--- src/rtl/bti_mux.sv ---
// bti_mux: N_CH-to-1 BTI request multiplexer with in-order response routing.
// Requests are arbitrated and forwarded combinationally. Each accepted request
// pushes its channel id into a MAX_OS-deep FIFO, and the FIFO head steers
// downstream responses back to the channel that issued the request.
// Optional macro BTI_MUX_RR_EN: round-robin arbitration (default: fixed
// priority, channel 0 highest).
module bti_mux #(
  parameter int unsigned N_CH   = 2,
  parameter int unsigned AW     = 32,
  parameter int unsigned DW     = 32,
  parameter int unsigned MAX_OS = 4
) (
  input  logic                     clk,
  input  logic                     rst,
  // upstream channels
  input  logic [N_CH-1:0]          ch_req_vld,
  output logic [N_CH-1:0]          ch_req_rdy,
  input  logic [N_CH-1:0]          ch_req_wr,
  input  logic [N_CH*AW-1:0]       ch_req_addr,
  input  logic [N_CH*DW-1:0]       ch_req_wdata,
  input  logic [N_CH*(DW/8)-1:0]   ch_req_strb,
  output logic [N_CH-1:0]          ch_rsp_vld,
  input  logic [N_CH-1:0]          ch_rsp_rdy,
  output logic [DW-1:0]            ch_rsp_rdata,
  // downstream port
  output logic                     m_req_vld,
  input  logic                     m_req_rdy,
  output logic                     m_req_wr,
  output logic [AW-1:0]            m_req_addr,
  output logic [DW-1:0]            m_req_wdata,
  output logic [DW/8-1:0]          m_req_strb,
  input  logic                     m_rsp_vld,
  output logic                     m_rsp_rdy,
  input  logic [DW-1:0]            m_rsp_rdata,
  // status
  output logic                     err_unexp_rsp
);

  localparam int unsigned SW   = DW / 8;
  localparam int unsigned IDW  = $clog2(N_CH);
  localparam int unsigned PW   = $clog2(MAX_OS);
  localparam int unsigned CW   = PW + 1;
  localparam int unsigned SUMW = IDW + 1;

  // Per-channel payload views of the packed input buses
  logic [AW-1:0] addr_a  [N_CH];
  logic [DW-1:0] wdata_a [N_CH];
  logic [SW-1:0] strb_a  [N_CH];

  for (genvar g = 0; g < int'(N_CH); g++) begin : g_unpack
    assign addr_a[g]  = ch_req_addr[g*AW +: AW];
    assign wdata_a[g] = ch_req_wdata[g*DW +: DW];
    assign strb_a[g]  = ch_req_strb[g*SW +: SW];
  end

  // Tracking FIFO and control state
  logic [IDW-1:0] fifo_q [MAX_OS];
  logic [PW-1:0]  wr_ptr_q, wr_ptr_d;
  logic [PW-1:0]  rd_ptr_q, rd_ptr_d;
  logic [CW-1:0]  cnt_q, cnt_d;
  logic           hold_q, hold_d;
  logic [IDW-1:0] hold_id_q, hold_id_d;
  logic           err_q, err_d;
`ifdef BTI_MUX_RR_EN
  logic [IDW-1:0] rr_ptr_q, rr_ptr_d;
`endif

  logic           gnt_vld_c;
  logic [IDW-1:0] gnt_id_c;
  logic [IDW-1:0] head_c;
  logic           empty_c;
  logic           full_c;
  logic           push_c;
  logic           pop_c;

  // Grant selection: a shown-but-unaccepted request keeps its grant
  always_comb begin
    logic [SUMW-1:0] sum;
    logic [IDW-1:0]  idx;
    gnt_vld_c = 1'b0;
    gnt_id_c  = '0;
    sum       = '0;
    idx       = '0;
    if (hold_q) begin
      gnt_vld_c = ch_req_vld[hold_id_q];
      gnt_id_c  = hold_id_q;
    end else begin
      for (int unsigned k = 0; k < N_CH; k++) begin
`ifdef BTI_MUX_RR_EN
        sum = {1'b0, rr_ptr_q} + SUMW'(k);
        if (sum >= SUMW'(N_CH)) begin
          sum = sum - SUMW'(N_CH);
        end
        idx = sum[IDW-1:0];
`else
        sum = SUMW'(k);
        idx = sum[IDW-1:0];
`endif
        if (!gnt_vld_c && ch_req_vld[idx]) begin
          gnt_vld_c = 1'b1;
          gnt_id_c  = idx;
        end
      end
    end
  end

  // FIFO status, handshakes and response steering
  always_comb begin
    empty_c      = (cnt_q == '0);
    head_c       = fifo_q[rd_ptr_q];
    m_rsp_rdy    = ch_rsp_rdy[head_c] & ~empty_c;
    pop_c        = m_rsp_vld & m_rsp_rdy;
    // a same-cycle pop frees a slot, so a full FIFO can still take a push
    full_c       = (cnt_q == CW'(MAX_OS)) & ~pop_c;
    m_req_vld    = gnt_vld_c & ~full_c;
    push_c       = m_req_vld & m_req_rdy;
    ch_rsp_rdata = m_rsp_rdata;
    ch_req_rdy   = '0;
    ch_rsp_vld   = '0;
    for (int unsigned i = 0; i < N_CH; i++) begin
      if (gnt_vld_c && (gnt_id_c == IDW'(i))) begin
        ch_req_rdy[i] = m_req_rdy & ~full_c;
      end
      if (head_c == IDW'(i)) begin
        ch_rsp_vld[i] = m_rsp_vld & ~empty_c;
      end
    end
  end

  // Downstream request payload from the granted channel
  always_comb begin
    m_req_wr    = ch_req_wr[gnt_id_c];
    m_req_addr  = addr_a[gnt_id_c];
    m_req_wdata = wdata_a[gnt_id_c];
    m_req_strb  = strb_a[gnt_id_c];
  end

  // Next-state logic for pointers, occupancy, grant hold and error flag
  always_comb begin
    wr_ptr_d  = wr_ptr_q;
    rd_ptr_d  = rd_ptr_q;
    cnt_d     = cnt_q;
    hold_d    = m_req_vld & ~m_req_rdy;
    hold_id_d = gnt_id_c;
    err_d     = err_q | (m_rsp_vld & empty_c);
`ifdef BTI_MUX_RR_EN
    rr_ptr_d  = rr_ptr_q;
    if (push_c) begin
      rr_ptr_d = (gnt_id_c == IDW'(N_CH - 1)) ? '0 : gnt_id_c + IDW'(1);
    end
`endif
    if (push_c) begin
      wr_ptr_d = wr_ptr_q + PW'(1);
    end
    if (pop_c) begin
      rd_ptr_d = rd_ptr_q + PW'(1);
    end
    case ({push_c, pop_c})
      2'b10:   cnt_d = cnt_q + CW'(1);
      2'b01:   cnt_d = cnt_q - CW'(1);
      default: cnt_d = cnt_q;
    endcase
  end

  // Control state register with synchronous reset
  always_ff @(posedge clk) begin
    if (rst) begin
      wr_ptr_q  <= '0;
      rd_ptr_q  <= '0;
      cnt_q     <= '0;
      hold_q    <= 1'b0;
      hold_id_q <= '0;
      err_q     <= 1'b0;
`ifdef BTI_MUX_RR_EN
      rr_ptr_q  <= '0;
`endif
    end else begin
      wr_ptr_q  <= wr_ptr_d;
      rd_ptr_q  <= rd_ptr_d;
      cnt_q     <= cnt_d;
      hold_q    <= hold_d;
      hold_id_q <= hold_id_d;
      err_q     <= err_d;
`ifdef BTI_MUX_RR_EN
      rr_ptr_q  <= rr_ptr_d;
`endif
    end
  end

  // FIFO storage; contents are only meaningful between the pointers
  always_ff @(posedge clk) begin
    if (push_c && !rst) begin
      fifo_q[wr_ptr_q] <= gnt_id_c;
    end
  end

  assign err_unexp_rsp = err_q;

endmodule

--- config.mk ---
export PLATFORM = asap7
export DESIGN_NAME = bti_mux
export DESIGN_NICKNAME = d
export VERILOG_FILES = /design/src/rtl/bti_mux.sv
export SDC_FILE = /design/constraint.sdc
export NUM_CORES = 1
export LEC_CHECK = 0
export BUFFER_PORTS_ARGS = -buffer_cell BUFx4_ASAP7_75t_R
export CORE_MARGIN = 2
export CORE_UTILIZATION = 35
export CORNER = TC
export DETAILED_ROUTE_END_ITERATION = 8
export PLACE_DENSITY = 0.91
export REMOVE_ABC_BUFFERS = 1
export SYNTH_ARGS = -nofsm -noshare
export SYNTH_HDL_FRONTEND = slang
export SYNTH_SLANG_ARGS = --single-unit
--- constraint.sdc ---
# times in ps, capacitances in fF
create_clock -name clk -period 470 [get_ports clk]
set_input_delay 23.5 -clock clk [delete_from_list [all_inputs] [get_ports clk]]
set_output_delay 23.5 -clock clk [all_outputs]
set_load 5 [all_outputs]
--- asap7_excerpts/config.mk ---
# From asap7/config.mk (excerpt)
# The design's config.mk overrides what is set with ?=.
export DONT_USE_CELLS          = *x1p*_ASAP7* *xp*_ASAP7*
export DONT_USE_CELLS          += SDF* ICG*
export IO_PLACER_H             ?= M4
export IO_PLACER_V             ?= M5
export MIN_ROUTING_LAYER       ?= M2
export MIN_CLK_ROUTING_LAYER   ?= M4
export MAX_ROUTING_LAYER       ?= M7
--- asap7_excerpts/tech.lef ---
# From asap7/lef/asap7_tech_1x_201209.lef (excerpt)
LAYER M2
  TYPE ROUTING ;
  DIRECTION HORIZONTAL ;
  WIDTH 0.018 ;
  PITCH 0.045 0.036 ;
END M2
LAYER M3
  TYPE ROUTING ;
  DIRECTION VERTICAL ;
  PITCH 0.036 ;
  WIDTH 0.018 ;
END M3
LAYER M4
  TYPE ROUTING ;
  DIRECTION HORIZONTAL ;
  PITCH 0.048 ;
  WIDTH 0.024 ;
END M4
LAYER M5
  TYPE ROUTING ;
  DIRECTION VERTICAL ;
  PITCH 0.048 ;
  WIDTH 0.024 ;
END M5
LAYER M6
  TYPE ROUTING ;
  DIRECTION HORIZONTAL ;
  PITCH 0.064 ;
  WIDTH 0.032 ;
END M6
LAYER M7
  TYPE ROUTING ;
  DIRECTION VERTICAL ;
  PITCH 0.064 ;
  WIDTH 0.032 ;
  TYPE ROUTING ;
  DIRECTION VERTICAL ;
END M7
# From asap7/lef/asap7sc7p5t_28_R_1x_220121a.lef (excerpt)
SITE asap7sc7p5t
  CLASS CORE ;
  SIZE 0.054 BY 0.270 ;
END asap7sc7p5t
--- asap7_excerpts/setRC.tcl ---
# From asap7/setRC.tcl (excerpt)
# Resistance in kohm and capacitance in fF, per um of wire. Final timing uses extracted values instead.
set_layer_rc -layer M2 -resistance 4.62311E-02 -capacitance 1.84542E-01
set_layer_rc -layer M3 -resistance 3.63251E-02 -capacitance 1.53955E-01
set_layer_rc -layer M4 -resistance 2.03083E-02 -capacitance 1.89434E-01
set_layer_rc -layer M5 -resistance 1.93005E-02 -capacitance 1.71593E-01
set_layer_rc -layer M6 -resistance 1.18619E-02 -capacitance 1.76146E-01
set_layer_rc -layer M7 -resistance 1.25311E-02 -capacitance 1.47030E-01
set_wire_rc -signal -resistance 3.23151E-02 -capacitance 1.73323E-01
set_wire_rc -clock -resistance 5.13971E-02 -capacitance 1.44549E-01
--- asap7_excerpts/cells.lib ---
/* An excerpt, not the whole library; the values are those that the flow read. It holds, for a
   selection of cell families, the type with the most total area after synthesis of run 1. Some
   cells of the worst setup path after synthesis of run 1 are included. Some of that path's arcs
   have their delay table, with only the index points near the path's slews and loads. Of an arc's
   conditions, only those that set its delay on the path are kept. The other tables are samples, cut
   to their first index points. Units and nominal conditions, the same in each file, are given once.
   Other cells, attributes and tables are omitted. */
/* asap7/lib/NLDM/asap7sc7p5t_AO_RVT_TT_nldm_211120.lib.gz */
library (asap7sc7p5t_AO_RVT_TT_nldm_211120) {
  delay_model : table_lookup;
  capacitive_load_unit (1,ff);
  leakage_power_unit : "1pW";
  time_unit : "1ps";
  voltage_unit : "1V";
  input_threshold_pct_fall : 50;
  input_threshold_pct_rise : 50;
  nom_temperature : 25;
  nom_voltage : 0.7;
  output_threshold_pct_fall : 50;
  output_threshold_pct_rise : 50;
  slew_lower_threshold_pct_fall : 10;
  slew_lower_threshold_pct_rise : 10;
  slew_upper_threshold_pct_fall : 90;
  slew_upper_threshold_pct_rise : 90;
  operating_conditions (PVT_0P7V_25C) {
    process : 1;
    temperature : 25;
    voltage : 0.7;
  }
  lu_table_template (delay_template_7x7_x1) {
    variable_1 : input_net_transition;
    variable_2 : total_output_net_capacitance;
  }
  power_lut_template (power_template_7x7_x1) {
    variable_1 : input_transition_time;
    variable_2 : total_output_net_capacitance;
  }
  cell (AO21x1_ASAP7_75t_R) {
    area : 0.08748;
    leakage_power () {
      value : 121.333;
    }
    pin (Y) {
      direction : output;
      function : "(A1 * A2) + (B)";
      max_capacitance : 46.08;
      internal_power () {
        related_pin : "B";
        when : "(!A1 * !A2)";
        rise_power (power_template_7x7_x1) {
          index_1 ("5, 10, 20");
          index_2 ("0.72, 1.44, 2.88");
          values ( \
            "0.101072, 0.105126, 0.108445", \
            "0.096912, 0.100737, 0.104178", \
            "0.092836, 0.0960597, 0.100402" \
          );
        }
      }
    }
    pin (A1) {
      direction : input;
      capacitance : 0.556025;
    }
    pin (A2) {
      direction : input;
      capacitance : 0.57002;
    }
    pin (B) {
      direction : input;
      capacitance : 0.570737;
    }
  }
  cell (AO21x2_ASAP7_75t_R) {
    area : 0.10206;
    pin (Y) {
      direction : output;
      function : "(A1 * A2) + (B)";
      max_capacitance : 92.16;
      timing () {
        related_pin : "A1";
        timing_sense : positive_unate;
        timing_type : combinational;
        cell_fall (delay_template_7x7_x1) {
          index_1 ("10, 20, 40, 80");
          index_2 ("2.88, 5.76");
          values ( \
            "29.1681, 34.9186", \
            "32.4551, 38.2093", \
            "38.66, 44.4161", \
            "48.2551, 54.2084" \
          );
        }
      }
    }
    pin (A1) {
      direction : input;
      capacitance : 0.556339;
    }
    pin (A2) {
      direction : input;
      capacitance : 0.5718;
    }
    pin (B) {
      direction : input;
      capacitance : 0.572446;
    }
  }
}
/* asap7/lib/NLDM/asap7sc7p5t_INVBUF_RVT_TT_nldm_220122.lib.gz */
library (asap7sc7p5t_INVBUF_RVT_TT_nldm_211120) {
  lu_table_template (delay_template_7x7_x1) {
    variable_1 : input_net_transition;
    variable_2 : total_output_net_capacitance;
  }
  cell (BUFx12f_ASAP7_75t_R) {
    area : 0.26244;
    pin (Y) {
      direction : output;
      function : "A";
      max_capacitance : 368.64;
      timing () {
        related_pin : "A";
        timing_sense : positive_unate;
        timing_type : combinational;
        cell_fall (delay_template_7x7_x1) {
          index_1 ("10, 20");
          index_2 ("5.76, 11.52");
          values ( \
            "18.1214, 20.4883", \
            "21.6225, 23.9807" \
          );
        }
      }
    }
    pin (A) {
      direction : input;
      capacitance : 2.34288;
    }
  }
  cell (BUFx2_ASAP7_75t_R) {
    area : 0.0729;
    leakage_power () {
      value : 136.426;
    }
    pin (Y) {
      direction : output;
      function : "A";
      max_capacitance : 92.16;
    }
    pin (A) {
      direction : input;
      capacitance : 0.534279;
    }
  }
}
/* asap7/lib/NLDM/asap7sc7p5t_OA_RVT_TT_nldm_211120.lib.gz */
library (asap7sc7p5t_OA_RVT_TT_nldm_211120) {
  lu_table_template (delay_template_7x7_x1) {
    variable_1 : input_net_transition;
    variable_2 : total_output_net_capacitance;
  }
  cell (OA211x2_ASAP7_75t_R) {
    area : 0.11664;
    pin (Y) {
      direction : output;
      function : "(A1 * B * C) + (A2 * B * C)";
      max_capacitance : 92.16;
      timing () {
        related_pin : "B";
        timing_sense : positive_unate;
        timing_type : combinational;
        when : "(A1 * A2 * C)";
        cell_fall (delay_template_7x7_x1) {
          index_1 ("10, 20");
          index_2 ("1.44, 2.88, 5.76");
          values ( \
            "36.8354, 40.8781, 47.2683", \
            "40.1358, 44.159, 50.5925" \
          );
        }
      }
    }
    pin (A1) {
      direction : input;
      capacitance : 0.488092;
    }
    pin (A2) {
      direction : input;
      capacitance : 0.516908;
    }
    pin (B) {
      direction : input;
      capacitance : 0.393812;
    }
    pin (C) {
      direction : input;
      capacitance : 0.404454;
    }
  }
}
/* asap7/lib/NLDM/asap7sc7p5t_SEQ_RVT_TT_nldm_220123.lib */
library (asap7sc7p5t_SEQ_RVT_TT_nldm_220123) {
  lu_table_template (delay_template_7x7) {
    variable_1 : input_net_transition;
    variable_2 : total_output_net_capacitance;
  }
  cell (DFFHQNx1_ASAP7_75t_R) {
    area : 0.2916;
    leakage_power () {
      value : 229.737;
    }
    pin (QN) {
      direction : output;
      function : "IQN";
      max_capacitance : 46.08;
      timing () {
        related_pin : "CLK";
        timing_sense : non_unate;
        timing_type : rising_edge;
        cell_rise (delay_template_7x7) {
          index_1 ("5, 10");
          index_2 ("2.88, 5.76");
          values ( \
            "59.6949, 73.0025", \
            "61.4278, 74.7336" \
          );
        }
      }
    }
    pin (CLK) {
      direction : input;
      capacitance : 0.474736;
    }
    pin (D) {
      direction : input;
      capacitance : 0.558822;
    }
    ff (IQN,IQNN) {
      clocked_on : "CLK";
      next_state : "!D";
    }
  }
}
/* asap7/lib/NLDM/asap7sc7p5t_SIMPLE_RVT_TT_nldm_211120.lib.gz */
library (asap7sc7p5t_SIMPLE_RVT_TT_nldm_211120) {
  lu_table_template (delay_template_7x7_x1) {
    variable_1 : input_net_transition;
    variable_2 : total_output_net_capacitance;
  }
  power_lut_template (power_template_7x7_x1) {
    variable_1 : input_transition_time;
    variable_2 : total_output_net_capacitance;
  }
  cell (AND2x2_ASAP7_75t_R) {
    area : 0.08748;
    leakage_power () {
      value : 149.786;
    }
    pin (Y) {
      direction : output;
      function : "(A * B)";
      max_capacitance : 92.16;
      internal_power () {
        related_pin : "B";
        rise_power (power_template_7x7_x1) {
          index_1 ("5, 10, 20");
          index_2 ("1.44, 2.88");
          values ( \
            "0.175097, 0.183024", \
            "0.171715, 0.179555", \
            "0.165623, 0.170173" \
          );
        }
      }
    }
    pin (A) {
      direction : input;
      capacitance : 0.483326;
    }
    pin (B) {
      direction : input;
      capacitance : 0.526322;
    }
  }
  cell (AND2x4_ASAP7_75t_R) {
    area : 0.1458;
    pin (Y) {
      direction : output;
      function : "(A * B)";
      max_capacitance : 184.32;
      timing () {
        related_pin : "A";
        timing_sense : positive_unate;
        timing_type : combinational;
        cell_fall (delay_template_7x7_x1) {
          index_1 ("10, 20");
          index_2 ("2.88, 5.76, 11.52");
          values ( \
            "21.0385, 24.1266, 29.4089", \
            "24.7494, 27.8549, 33.1097" \
          );
        }
      }
    }
    pin (A) {
      direction : input;
      capacitance : 1.02282;
    }
    pin (B) {
      direction : input;
      capacitance : 0.986417;
    }
  }
  cell (NAND2x1_ASAP7_75t_R) {
    area : 0.08748;
    pin (Y) {
      direction : output;
      function : "(!A) + (!B)";
      max_capacitance : 46.08;
      timing () {
        related_pin : "B";
        timing_sense : negative_unate;
        timing_type : combinational;
        cell_fall (delay_template_7x7_x1) {
          index_1 ("20, 40");
          index_2 ("0.72, 1.44, 2.88");
          values ( \
            "10.2158, 13.1088, 17.7457", \
            "12.9037, 16.8992, 23.1671" \
          );
        }
      }
    }
    pin (A) {
      direction : input;
      capacitance : 0.990183;
    }
    pin (B) {
      direction : input;
      capacitance : 0.990331;
    }
  }
  cell (OR3x1_ASAP7_75t_R) {
    area : 0.08748;
    pin (Y) {
      direction : output;
      function : "(A) + (B) + (C)";
      max_capacitance : 46.08;
      timing () {
        related_pin : "B";
        timing_sense : positive_unate;
        timing_type : combinational;
        cell_fall (delay_template_7x7_x1) {
          index_1 ("10, 20, 40");
          index_2 ("0.72, 1.44, 2.88");
          values ( \
            "28.5706, 32.1562, 38.094", \
            "30.9661, 34.5532, 40.4876", \
            "35.4464, 39.0772, 45.0603" \
          );
        }
      }
    }
    pin (A) {
      direction : input;
      capacitance : 0.591509;
    }
    pin (B) {
      direction : input;
      capacitance : 0.553062;
    }
    pin (C) {
      direction : input;
      capacitance : 0.553348;
    }
  }
}
# Word-level counts from Yosys, hierarchy flattened
# Memories as Yosys holds them, arrays and structs flattened. A register that Yosys moved wholly into a read port is not among the register bits.
# Index checks and enable logic that the tools add are counted.
[classes]
addsub = 4
bitwise_logic = 16
eq_ne = 3
muxes = 30
magnitude_cmp = 4
reduce_logical = 8
[ops]
columns = ["op", "n"]
rows = [
  ["32-bit 2-to-1 mux", 6],
  ["1-bit 2-to-1 mux", 18],
  ["4-bit 2-to-1 mux", 3],
  ["1-bit bitwise AND", 9],
  ["1-bit by 2-bit less-than comparator with 1-bit output, second input constant", 3],
  ["3-bit one-hot mux with 2 select lines", 1],
  ["1-bit inverter", 5],
  ["2-bit by 1-bit adder with 2-bit output, second input constant", 2],
  ["1-bit logical AND", 4],
  ["2-bit 2-to-1 mux", 2],
  ["3-bit by 1-bit adder with 3-bit output, second input constant", 1],
  ["3-bit equality test, second input constant", 1],
  ["3-bit zero test", 1],
  ["3-bit by 1-bit subtractor with 3-bit output, second input constant", 1],
  ["2-bit by 1-bit equality test with 1-bit output, second input constant", 1],
  ["2-bit equality test, second input constant", 1],
  ["2-bit >= comparator, second input constant", 1],
  ["1-bit zero test", 2],
  ["1-bit inverter with 2-bit output", 1],
  ["2-bit nonzero test", 1],
  ["1-bit bitwise OR", 1],
]
[word_totals]
in_bits = 178
ff_bits = 10
memories = 1
word_cells = 72
ramBits = 4
[memory_table]
columns = ["memory", "depth", "width", "read_ports", "rd_clocked_by_memory_dff", "write_ports", "line", "source"]
rows = [
  ["fifo_q", 4, 1, 1, 1, 1, "57", "logic [IDW-1:0] fifo_q [MAX_OS];"],
]

# Logic depth before layout (Yosys ltp)
# Gate-level depths: netlist of run 1.
[depth]
word_depth = 12
depth_mapped = 8
mapped_depth_nobuf = 7

# Least setup slack after synthesis of run 1
# OpenSTA, ideal clock, no wires.
[synth_timing]
path_type = "register to register"
start = "register with a tool-made name"
end = "memory fifo_q[0] (netlist bit)"
setup_ps = 5.0
setup_slack_ps = 177.4
t_arrival_ps = 287.6
required_ps = 465.0
stages_incl_launch_ff = 9
n_path_buf = 1
synth_period_minus_slack_ps = 292.6
cell_sequence = "DFFHQNx1 -> NAND2x1 -> OA211x2 -> OR3x1 -> AO21x2 -> AO21x2 -> BUFx12f -> OR3x1 -> AND2x4"
[synth_lines]
columns = ["item", "line"]
rows = [
  ["end: declaration", "57"],
]

# Worst setup path in the final report of run 1
[layout_timing]
start = "register hold_q"
end = "output port m_req_wdata[27]"
[layout_via]
elab_chain_cells = 5
[layout_rtl]
columns = ["item", "line", "source"]
rows = [
  ["start: declaration", "61", "logic hold_q, hold_d;"],
  ["start signal: assignment", "181", "hold_q <= hold_d;"],
  ["1-bit 2-to-1 mux", "84", "if (hold_q) begin"],
  ["1-bit inverter with 2-bit output (implied by the code)", "134", "m_req_wdata = wdata_a[gnt_id_c];"],
  ["32-bit 2-to-1 mux (implied by the code) (3 in series)", "134", ""],
  ["end: declaration", "30", "output logic [DW-1:0] m_req_wdata,"],
]
# Every way passes these cells. The select of a mux whose other input is x is not followed.

# Use of the excerpt's cells after synthesis of run 1
[synth_cell_usage]
columns = ["cell", "n", "total_area_um2"]
rows = [
  ["AND2x2", 82, 7.173],
  ["AO21x1", 69, 6.036],
  ["DFFHQNx1", 16, 4.666],
  ["BUFx2", 46, 3.353],
  ["NAND2x1", 10, 0.875],
  ["OR3x1", 8, 0.700],
  ["AND2x4", 2, 0.292],
  ["BUFx12f", 1, 0.262],
  ["OA211x2", 2, 0.233],
  ["AO21x2", 2, 0.204],
  ["types not in the excerpt (13)", 51, 4.899],
  ["total", 289, 28.693],
]

# Worst setup path after synthesis of run 1, arc by arc
# OpenSTA, ideal clock, no wires.
[synth_path_start]
path_type = "register to register"
launch_clock_arrival_ps = 0.0
[synth_arcs]
columns = ["cell", "arc", "edges", "in_slew_ps", "load_cap_fF", "arc_delay_ps", "t_out_ps"]
rows = [
  ["DFFHQNx1", "CLK to QN", "rise to rise", 0.0, 3.01, 58.6, 58.6],
  ["NAND2x1", "B to Y", "rise to fall", 38.2, 0.39, 10.9, 69.4],
  ["OA211x2", "B to Y", "fall to fall", 12.4, 2.65, 41.0, 110.4],
  ["OR3x1", "B to Y", "fall to fall", 19.8, 1.56, 35.0, 145.4],
  ["AO21x2", "A2 to Y", "fall to fall", 17.6, 4.64, 34.2, 179.7],
  ["AO21x2", "A1 to Y", "fall to fall", 21.8, 3.82, 34.9, 214.6],
  ["BUFx12f", "A to Y", "fall to fall", 19.2, 9.44, 22.9, 237.4],
  ["OR3x1", "B to Y", "fall to fall", 11.0, 1.00, 30.2, 267.6],
  ["AND2x4", "A to Y", "fall to fall", 13.9, 0.56, 20.0, 287.6],
]
[synth_path_end]
t_arrival_ps = 287.6
required_ps = 465.0
setup_slack_ps = 177.4

==> results of run 1 <==
layout make-up:
class,instances,area (sq um),area share [%]
Clock buffer,3,0.219,0.439
Inverter,13,0.569,1.14
Multi-Input combinational cell,212,19.7,39.6
Sequential cell,16,4.67,9.37
Tap cell,64,1.87,3.75
Timing Repair Buffer,223,22.7,45.7
placed cells by master (no fill, tap or decap):
cell,instances
NOR2x1,6
INVx1,13
DFFHQNx1,16
OR2x2,2
AO21x1,69
XNOR2x1,1
AO211x2,1
BUFx2,3
BUFx4,221
OA211x2,2
NAND2x1,10
AO21x2,2
OA21x2,6
AND3x1,5
AO32x1,2
OAI21x1,6
AND2x2,82
OR2x4,1
XNOR2x2,5
OR3x1,8
BUFx3,2
AND4x1,2
AND2x4,2
power by group:
| group | total, mW | internal (mW) | switching [mW] |
|---|---|---|---|
| registers | 0.0634 | 0.0564 | 0.00705 |
| clock network | 0.0183 | 0.00664 | 0.0117 |
| logic | 0.204 | 0.113 | 0.0911 |
path summary, 6_finish.rpt:
kind	start	end	slack, ps	depth (start not counted)
worst max-delay path	hold_q	m_req_wdata[27]	87	6
worst min-delay path	rst	rd_ptr_q[1]	4	2
worst max register to register	flop	fifo_q[1]	153	7
worst min register to register	err_unexp_rsp	err_unexp_rsp	67	2
routing by layer:
metal	vias to the layer above	global-route usage, %	wire (microns)
M1	1272	-	-
M2	1475	12.3	320
M3	346	14.3	458
M4	165	15.5	420
M5	40	7.15	204
M6	2	3.67	51
M7	-	0	0
per-stage QoR:
stage / instances / hold WS (ps)
global route: 531 / 3.36
floorplan: 241 / 22.9
CTS: 531 / 3.39
global placement: 528 / 47.1
detailed placement: 528 / 47.1
finish: 531 / 4.21
logic make-up after synthesis:
family / after synthesis
compound gates: 88
xor+xnor: 6
buf+inv: 61
flops: 16
simple gates: 118
==> impl_metrics.yaml, run 1 <==
worst_setup_path:
  cp-start-kind: "flop"
  crit_type: "reg2out"
  cp-end-kind: "output port"
  cp.arrival_ps: 360
  critPathBufInv: 2
  cp.required_ps: 447
  cp_slowest_cell: "BUFx3"
  crit_family: "buffers and inverters"
  worst-path-max-fanout: 52
  path_cells: "OR2x2 -> OA21x2 -> BUFx3 -> AND2x2 -> AO21x1 -> BUFx4"
  cpPeakStageDelay_ps: 67
sta:
  hold_viol: 0
  fin_crit_sh_pct: 81.6
  setup_viol: 0
  fin_ws_ps: 86.6
  report.final.slew_viol_count: 0
  worst-slew-pin-transition_ps: 207
  fin_crit_ps: 383
  rsz0062_at_grt: "no"
  fmax_ghz: 2.61
  clock_skew_ps: 2.99
  fin_tns_setup_ps: 0
  relSlewSlack_pct: 35.5
floorplan:
  num_rows: 32
  placeableCoreArea_sq_um: 77.4
  die_w_microns: 13.1
  initial_core_util_pct: 37.0
  die-area_sq_um: 170
  die_y_microns: 13.1
  pin_count: 286
yosys:
  synthTopCellsByArea: "AND2x2, AO21x1, DFFHQNx1"
  synthSimpleGateAreaFrac_pct: 36.6
  netlist_instances: 289
  ys_ff_latch: 16
  avgSynthCellArea_sq_um: 0.0993
  synthAdderAreaFrac_pct: 0
  async_flop_share_pct: 0
  yosys_warnings: 1
  ys_seq_area_share_pct: 16.3
  netlist.area_leader.share_pct: 25.0
  syn_area_sq_um: 28.7
  synth_common_cells: "AND2x2, AO21x1, BUFx2"
  yosysMostFrequentCell: "AND2x2"
  ys.flop_type: "DFFHQNx1"
  synth_xor_area_share_pct: 3.40
  synth_comb_area_leader: "simple AND/OR/NAND/NOR gates"
  ys_types: 23
  synth-compound-area-share_pct: 28.8
  synth_top_area_cell: "AND2x2"
drt:
  wl_mm: 1.46
  drt_iter0_markers: 101
  vias_per_cell: 6.21
  route.vias.total: 3300
  drtAntennaViolNets: 0
  drtPass1Iterations: 3
  wl_per_cell_microns: 2.74
  drc: 0
cts:
  root_buffer: "BUFx2"
  clock_latency_ps: 43
  ctsHoldBuffers: 0
  cts_buffer_depth: 2
  cts_buffers: 3
  clock_sinks: 16
  clk_pin_slew_ps: 26
  cts_tree: "done"
  cts_resized: 0
  h-tree-depth: 1
  postCtsSetupBuffers: 0
pwr:
  irDropWorstVdd_v: 0.00207
  leakage_nw: 48.7
  total_power_mw: 0.286
  power.density_mw_per_mm2: 5740
layout:
  diodes: 0
  drive_gt1_share_pct: 70.4
  area_growth_pct: 73.5
  fillers: 411
  nets: 647
  utilization_pct: 64.3
  stdcell_area_sq_um: 49.8
place:
  io_buffer_count: 221
  place_hpwl_mm: 1.33
  gp_congestion: 0.651
  placed_cell_area_sq_um: 49.6
  pre_cts_ws_ps: 144
hold_path:
  hold_class: "in2reg"
global_route:
  grt_pass1_vias: 3499
  track_usage_pct: 10.0
  grt_overflow: 0
  grt_max_degree: 75
  grt_pass1_wl_mm: 2.01
run:
  drv_cap: 0
status:
  outcome: "finished, final reports clean"
Note: power is estimated with default switching activity, not from simulation.
==> run 2: changes to the inputs <==
==> constraint.sdc (replaced) <==
# times in ps, capacitances in fF
create_clock -name clk -period 387 [get_ports clk]
set_input_delay 19.35 -clock clk [delete_from_list [all_inputs] [get_ports clk]]
set_output_delay 19.35 -clock clk [all_outputs]
set_load 5 [all_outputs]
==> impl_metrics.yaml, run 2 (synthesis gave the netlist of run 1 again) <==
status:
  outcome: "finished, final reports clean"
sta:
  rsz0062_at_grt: "no"
  report.final.slew_viol_count: 0
  fmax_ghz: 2.77
  clock_skew_ps: 3.07
  hold_viol: 0
  fin_crit_sh_pct: 93.2
  fin_tns_setup_ps: 0
  setup_viol: 0
  worst-slew-pin-transition_ps: 153
  hold_ws_ps: 13.3
  relSlewSlack_pct: 52.1
  fin_crit_ps: 361
cts:
  cts_buffer_depth: 2
  cts_buffers: 3
  cts_tree: "done"
  cts_resized: 0
  clock_latency_ps: 45
  h-tree-depth: 1
  clk_pin_slew_ps: 29
  clock_sinks: 16
  root_buffer: "BUFx2"
layout:
  stdcell_area_sq_um: 50.4
  diodes: 0
  final_common_cell: "BUFx4"
  drive_gt1_share_pct: 70.8
  area_growth_pct: 75.6
  nets: 651
  mostFrequentLayoutCells: "BUFx4, AND2x2, AO21x1"
worst_setup_path:
  reg2reg_slack_ps: 73
  cpPeakStageDelay_ps: 66
  path_cells: "OR2x2 -> OA21x2 -> BUFx6f -> AND2x2 -> AO21x1 -> BUFx4"
  cp.required_ps: 368
  cp_slowest_cell: "DFFHQNx1"
  cp.arrival_ps: 341
  cp-end-kind: "output port"
  reg2regPathDepth: 7
  r2r-end: "fifo_q[1]"
  crit_type: "reg2out"
  worst-path-max-fanout: 34
  cp-start-kind: "flop"
place:
  gp_congestion: 0.623
  place_hpwl_mm: 1.33
  io_buffer_count: 221
  placed_cell_area_sq_um: 49.9
global_route:
  grt_pass1_wl_mm: 2.01
  grt_overflow: 0
  grt_pass1_vias: 3466
  grt_max_degree: 35
  track_usage_pct: 9.95
pwr:
  power_frac_comb_pct: 70.3
  leakage_nw: 49.7
  clkPwrFrac_pct: 8.1
  power_switching_mw: 0.136
  p_seq_share_pct: 21.6
  switching_share_pct: 38.1
  irDropWorstVdd_v: 0.00284
  intPower_mw: 0.220
  power.density_mw_per_mm2: 7050
drt:
  wl_m3_microns: 461
  wl_mm: 1.45
  drt_iter0_markers: 70
  wl_per_cell_microns: 2.71
  drtAntennaViolNets: 0
  route.vias.total: 3326
  wl_m4_microns: 403
  vias_per_cell: 6.21
  drtPass1Iterations: 4
  m2_length_microns: 339
  drc: 0
floorplan:
  die_w_microns: 13.1
  num_rows: 32
  die-area_sq_um: 170
  die_y_microns: 13.1
  pin_count: 286
  placeableCoreArea_sq_um: 77.4
  initial_core_util_pct: 37.0
hold_path:
  hold_start: "rst"
  hold_class: "in2reg"
  worstHoldPathCells: 3
run:
  drv_cap: 0
-- run 2: changes by cell type in the layout (fill, tap and decap cells not counted), sizes merged --
cell / previous run / this run
BUF: 226 / 231
-- run 2: critical path: cells and delay by family (launching register included) --
family,cells,cell delay [ps]
simple gates,2,58
flops,1,66
compound gates,2,80
buf+inv,2,74
-- run 2: power by group through the flow --
stage / clock network [mW] / logic (mW) / registers [mW]
after floorplan: 0 / 0.154 / 0.0782
after global placement: 0 / 0.248 / 0.0788
after detailed placement: 0 / 0.251 / 0.0791
after CTS: 0.0286 / 0.251 / 0.0768
after global routing: 0.0300 / 0.259 / 0.0777
final: 0.0288 / 0.250 / 0.0767
-- run 2: how the worst max path moves through the flow --
stage                     slack, ps        endpoint    from
final                            26  m_req_addr[27]  hold_q
after global routing             14   m_req_addr[4]  hold_q
after CTS                        27   ch_req_rdy[1]    flop
after detailed placement         72     wr_ptr_q[1]    flop
after global placement           77     wr_ptr_q[1]    flop
after floorplan                  54   m_req_addr[0]  hold_q
-- run 2: cell type report --
cell class / instances / area, sq um
Timing Repair Buffer: 227 / 23.2
Fill cell: 387 / 27.1
Multi-Input combinational cell: 212 / 19.7
Sequential cell: 16 / 4.67
Inverter: 13 / 0.569
Tap cell: 64 / 1.87
Clock buffer: 4 / 0.335
-- run 2: what timing repair did --
item                                    CTS  global route
hold endpoints to repair                  2             1
endpoints found under the setup margin    0             0
setup buffers                             0             0
hold buffers                              1             1
-- run 2: through the flow --
stage	std cells	setup WS [ps]	power, mW	util, %
finish	536	26.5	0.355	65.1
CTS	535	27.3	0.357	65.0
global placement	530	77.3	0.327	64.4
floorplan	241	54.4	0.232	-
global route	536	13.6	0.367	65.1
detailed placement	530	71.5	0.330	64.4
-- run 2: routing by layer --
metal  vias to the layer above  share of wire, %  global-route usage [%]
M1                        1281                 -                       -
M2                        1508                23                    13.1
M3                         340                32                    14.1
M4                         157                28                    15.1
M5                          38                13                    6.60
M6                           2               3.4                    3.67
M7                           -                 0                       0
==> run 3: changes to the inputs <==
--- a/config.mk
+++ b/config.mk
@@ -6,6 +6,7 @@
 export NUM_CORES = 1
 export LEC_CHECK = 0
 export BUFFER_PORTS_ARGS = -buffer_cell BUFx4_ASAP7_75t_R
+export CORE_ASPECT_RATIO = 0.75
 export CORE_MARGIN = 2
 export CORE_UTILIZATION = 35
 export CORNER = TC
==> impl_metrics.yaml, run 3 (synthesis gave the netlist of run 1 again) <==
status:
  outcome: "finished, final reports clean"
layout:
  diodes: 0
  nets: 650
  final_common_cell: "BUFx4"
  stdcell_area_sq_um: 50.0
  multi_input_comb_area_sq_um: 19.7
  fillers: 389
  ff_latch_area_sq_um: 4.67
  area_growth_pct: 74.3
  utilization_pct: 63.8
  mostFrequentLayoutCells: "BUFx4, AND2x2, AO21x1"
  drive_gt1_share_pct: 70.7
worst_setup_path:
  cp-end-kind: "output port"
  r2r-end: "fifo_q[1]"
  reg2regPathDepth: 7
  reg2reg_slack_ps: 72
  path_common_cell: "AO21x2"
  cp-start-kind: "flop"
  cp.required_ps: 368
  crit_cells: 7
  critPathBufInv: 1
  path_cells: "NAND2x1 -> OA211x2 -> OR3x1 -> AO21x2 -> AO21x2 -> NOR2x1 -> BUFx4"
  crit_family: "compound AO/OA/AOI/OAI gates"
  cp_slowest_cell: "DFFHQNx1"
  cpPeakStageDelay_ps: 70
  cp.arrival_ps: 343
  worst-path-max-fanout: 12
  crit_type: "reg2out"
drt:
  drt_iter0_markers: 74
  wl_per_cell_microns: 2.69
  drc: 0
  drtAntennaViolNets: 0
  drtPass1Iterations: 3
  route.vias.total: 3320
  vias_per_cell: 6.30
  wl_mm: 1.42
place:
  gp_congestion: 0.631
  place_hpwl_mm: 1.27
  pre_cts_ws_ps: 72.3
  placed_cell_area_sq_um: 49.5
  io_buffer_count: 221
cts:
  h-tree-depth: 1
  clk_pin_slew_ps: 30
  ctsHoldBuffers: 2
  clock_sinks: 16
  clock_latency_ps: 45
  root_buffer: "BUFx2"
  cts_tree: "done"
  cts_buffer_depth: 2
  cts_resized: 0
  cts_buffers: 3
  postCtsSetupBuffers: 0
floorplan:
  placeableCoreArea_sq_um: 78.4
  die_y_microns: 11.8
  die-area_sq_um: 171
  pin_count: 286
  die_w_microns: 14.5
  initial_core_util_pct: 36.6
  num_rows: 28
sta:
  rsz0062_at_grt: "no"
  worst-slew-pin-transition_ps: 147
  relSlewSlack_pct: 54.0
  fmax_ghz: 2.76
  fin_tns_setup_ps: 0
  fin_crit_ps: 362
  fin_crit_sh_pct: 93.6
  fin_ws_ps: 24.9
  report.final.slew_viol_count: 0
  hold_viol: 0
  setup_viol: 0
  clock_skew_ps: 3.75
pwr:
  leakage_nw: 49.4
  irDropWorstVdd_v: 0.00426
  power.density_mw_per_mm2: 7080
global_route:
  grt_pass1_wl_mm: 1.97
  track_usage_pct: 9.44
  grt_max_degree: 75
  grt_pass1_vias: 3322
  grt_overflow: 0
hold_path:
  hold_start: "m_req_rdy"
  hold_class: "in2reg"
  worstHoldPathCells: 4
  worstHoldEndpoint: "hold_q"
run:
  drv_cap: 0
## run 3: cell count changes in the layout (fill, tap and decap cells not counted), sizes merged
cell,delta
BUF,-1
## run 3: worst max-delay path by stage
stage,startpoint,end
after floorplan,hold_q,m_req_addr[0]
after global routing,flop,ch_req_rdy[1]
after CTS,flop,ch_req_rdy[1]
after detailed placement,flop,wr_ptr_q[1]
after global placement,flop,wr_ptr_q[1]
final,flop,ch_req_rdy[1]
## run 3: worst min-delay path, cell delays in order
cell    delay [ps]
BUFx2           13
BUFx4           24
INVx1            7
AND3x1          14
## run 3: routing by layer
metal | wire [microns] | GRT usage (%) | share of wire, %
M2 | 328 | 12.4 | 23
M6 | 42 | 2.76 | 3.0
M4 | 358 | 12.9 | 25
M3 | 421 | 13.4 | 30
M7 | 1 | 0 | 0.071
M5 | 265 | 8.05 | 19
## run 3: cell type report
class                      count  share of cell area (%)
timing repair buffer         226                    46.2
multi-input combinational    212                    39.4
sequential                    16                    9.33
tap                           56                    3.27
inverter                      13                    1.14
clock buffer                   4                   0.671
## run 3: stage by stage
step / hold slack [ps] / instances / power [mW]
finish: 14.9 / 527 / 0.354
global route: 11.6 / 527 / 0.367
CTS: 12.3 / 527 / 0.357
detailed placement: 39.2 / 521 / 0.328
global placement: 39.2 / 521 / 0.326
floorplan: 18.8 / 241 / 0.232
## run 3: power breakdown
| part | leakage, nW | switching [mW] | internal [mW] |
|---|---|---|---|
| clock network | 0.341 | 0.0161 | 0.0127 |
| logic | 45.5 | 0.110 | 0.138 |
| registers | 3.58 | 0.00827 | 0.0684 |
| total | 49.4 | 0.135 | 0.219 |
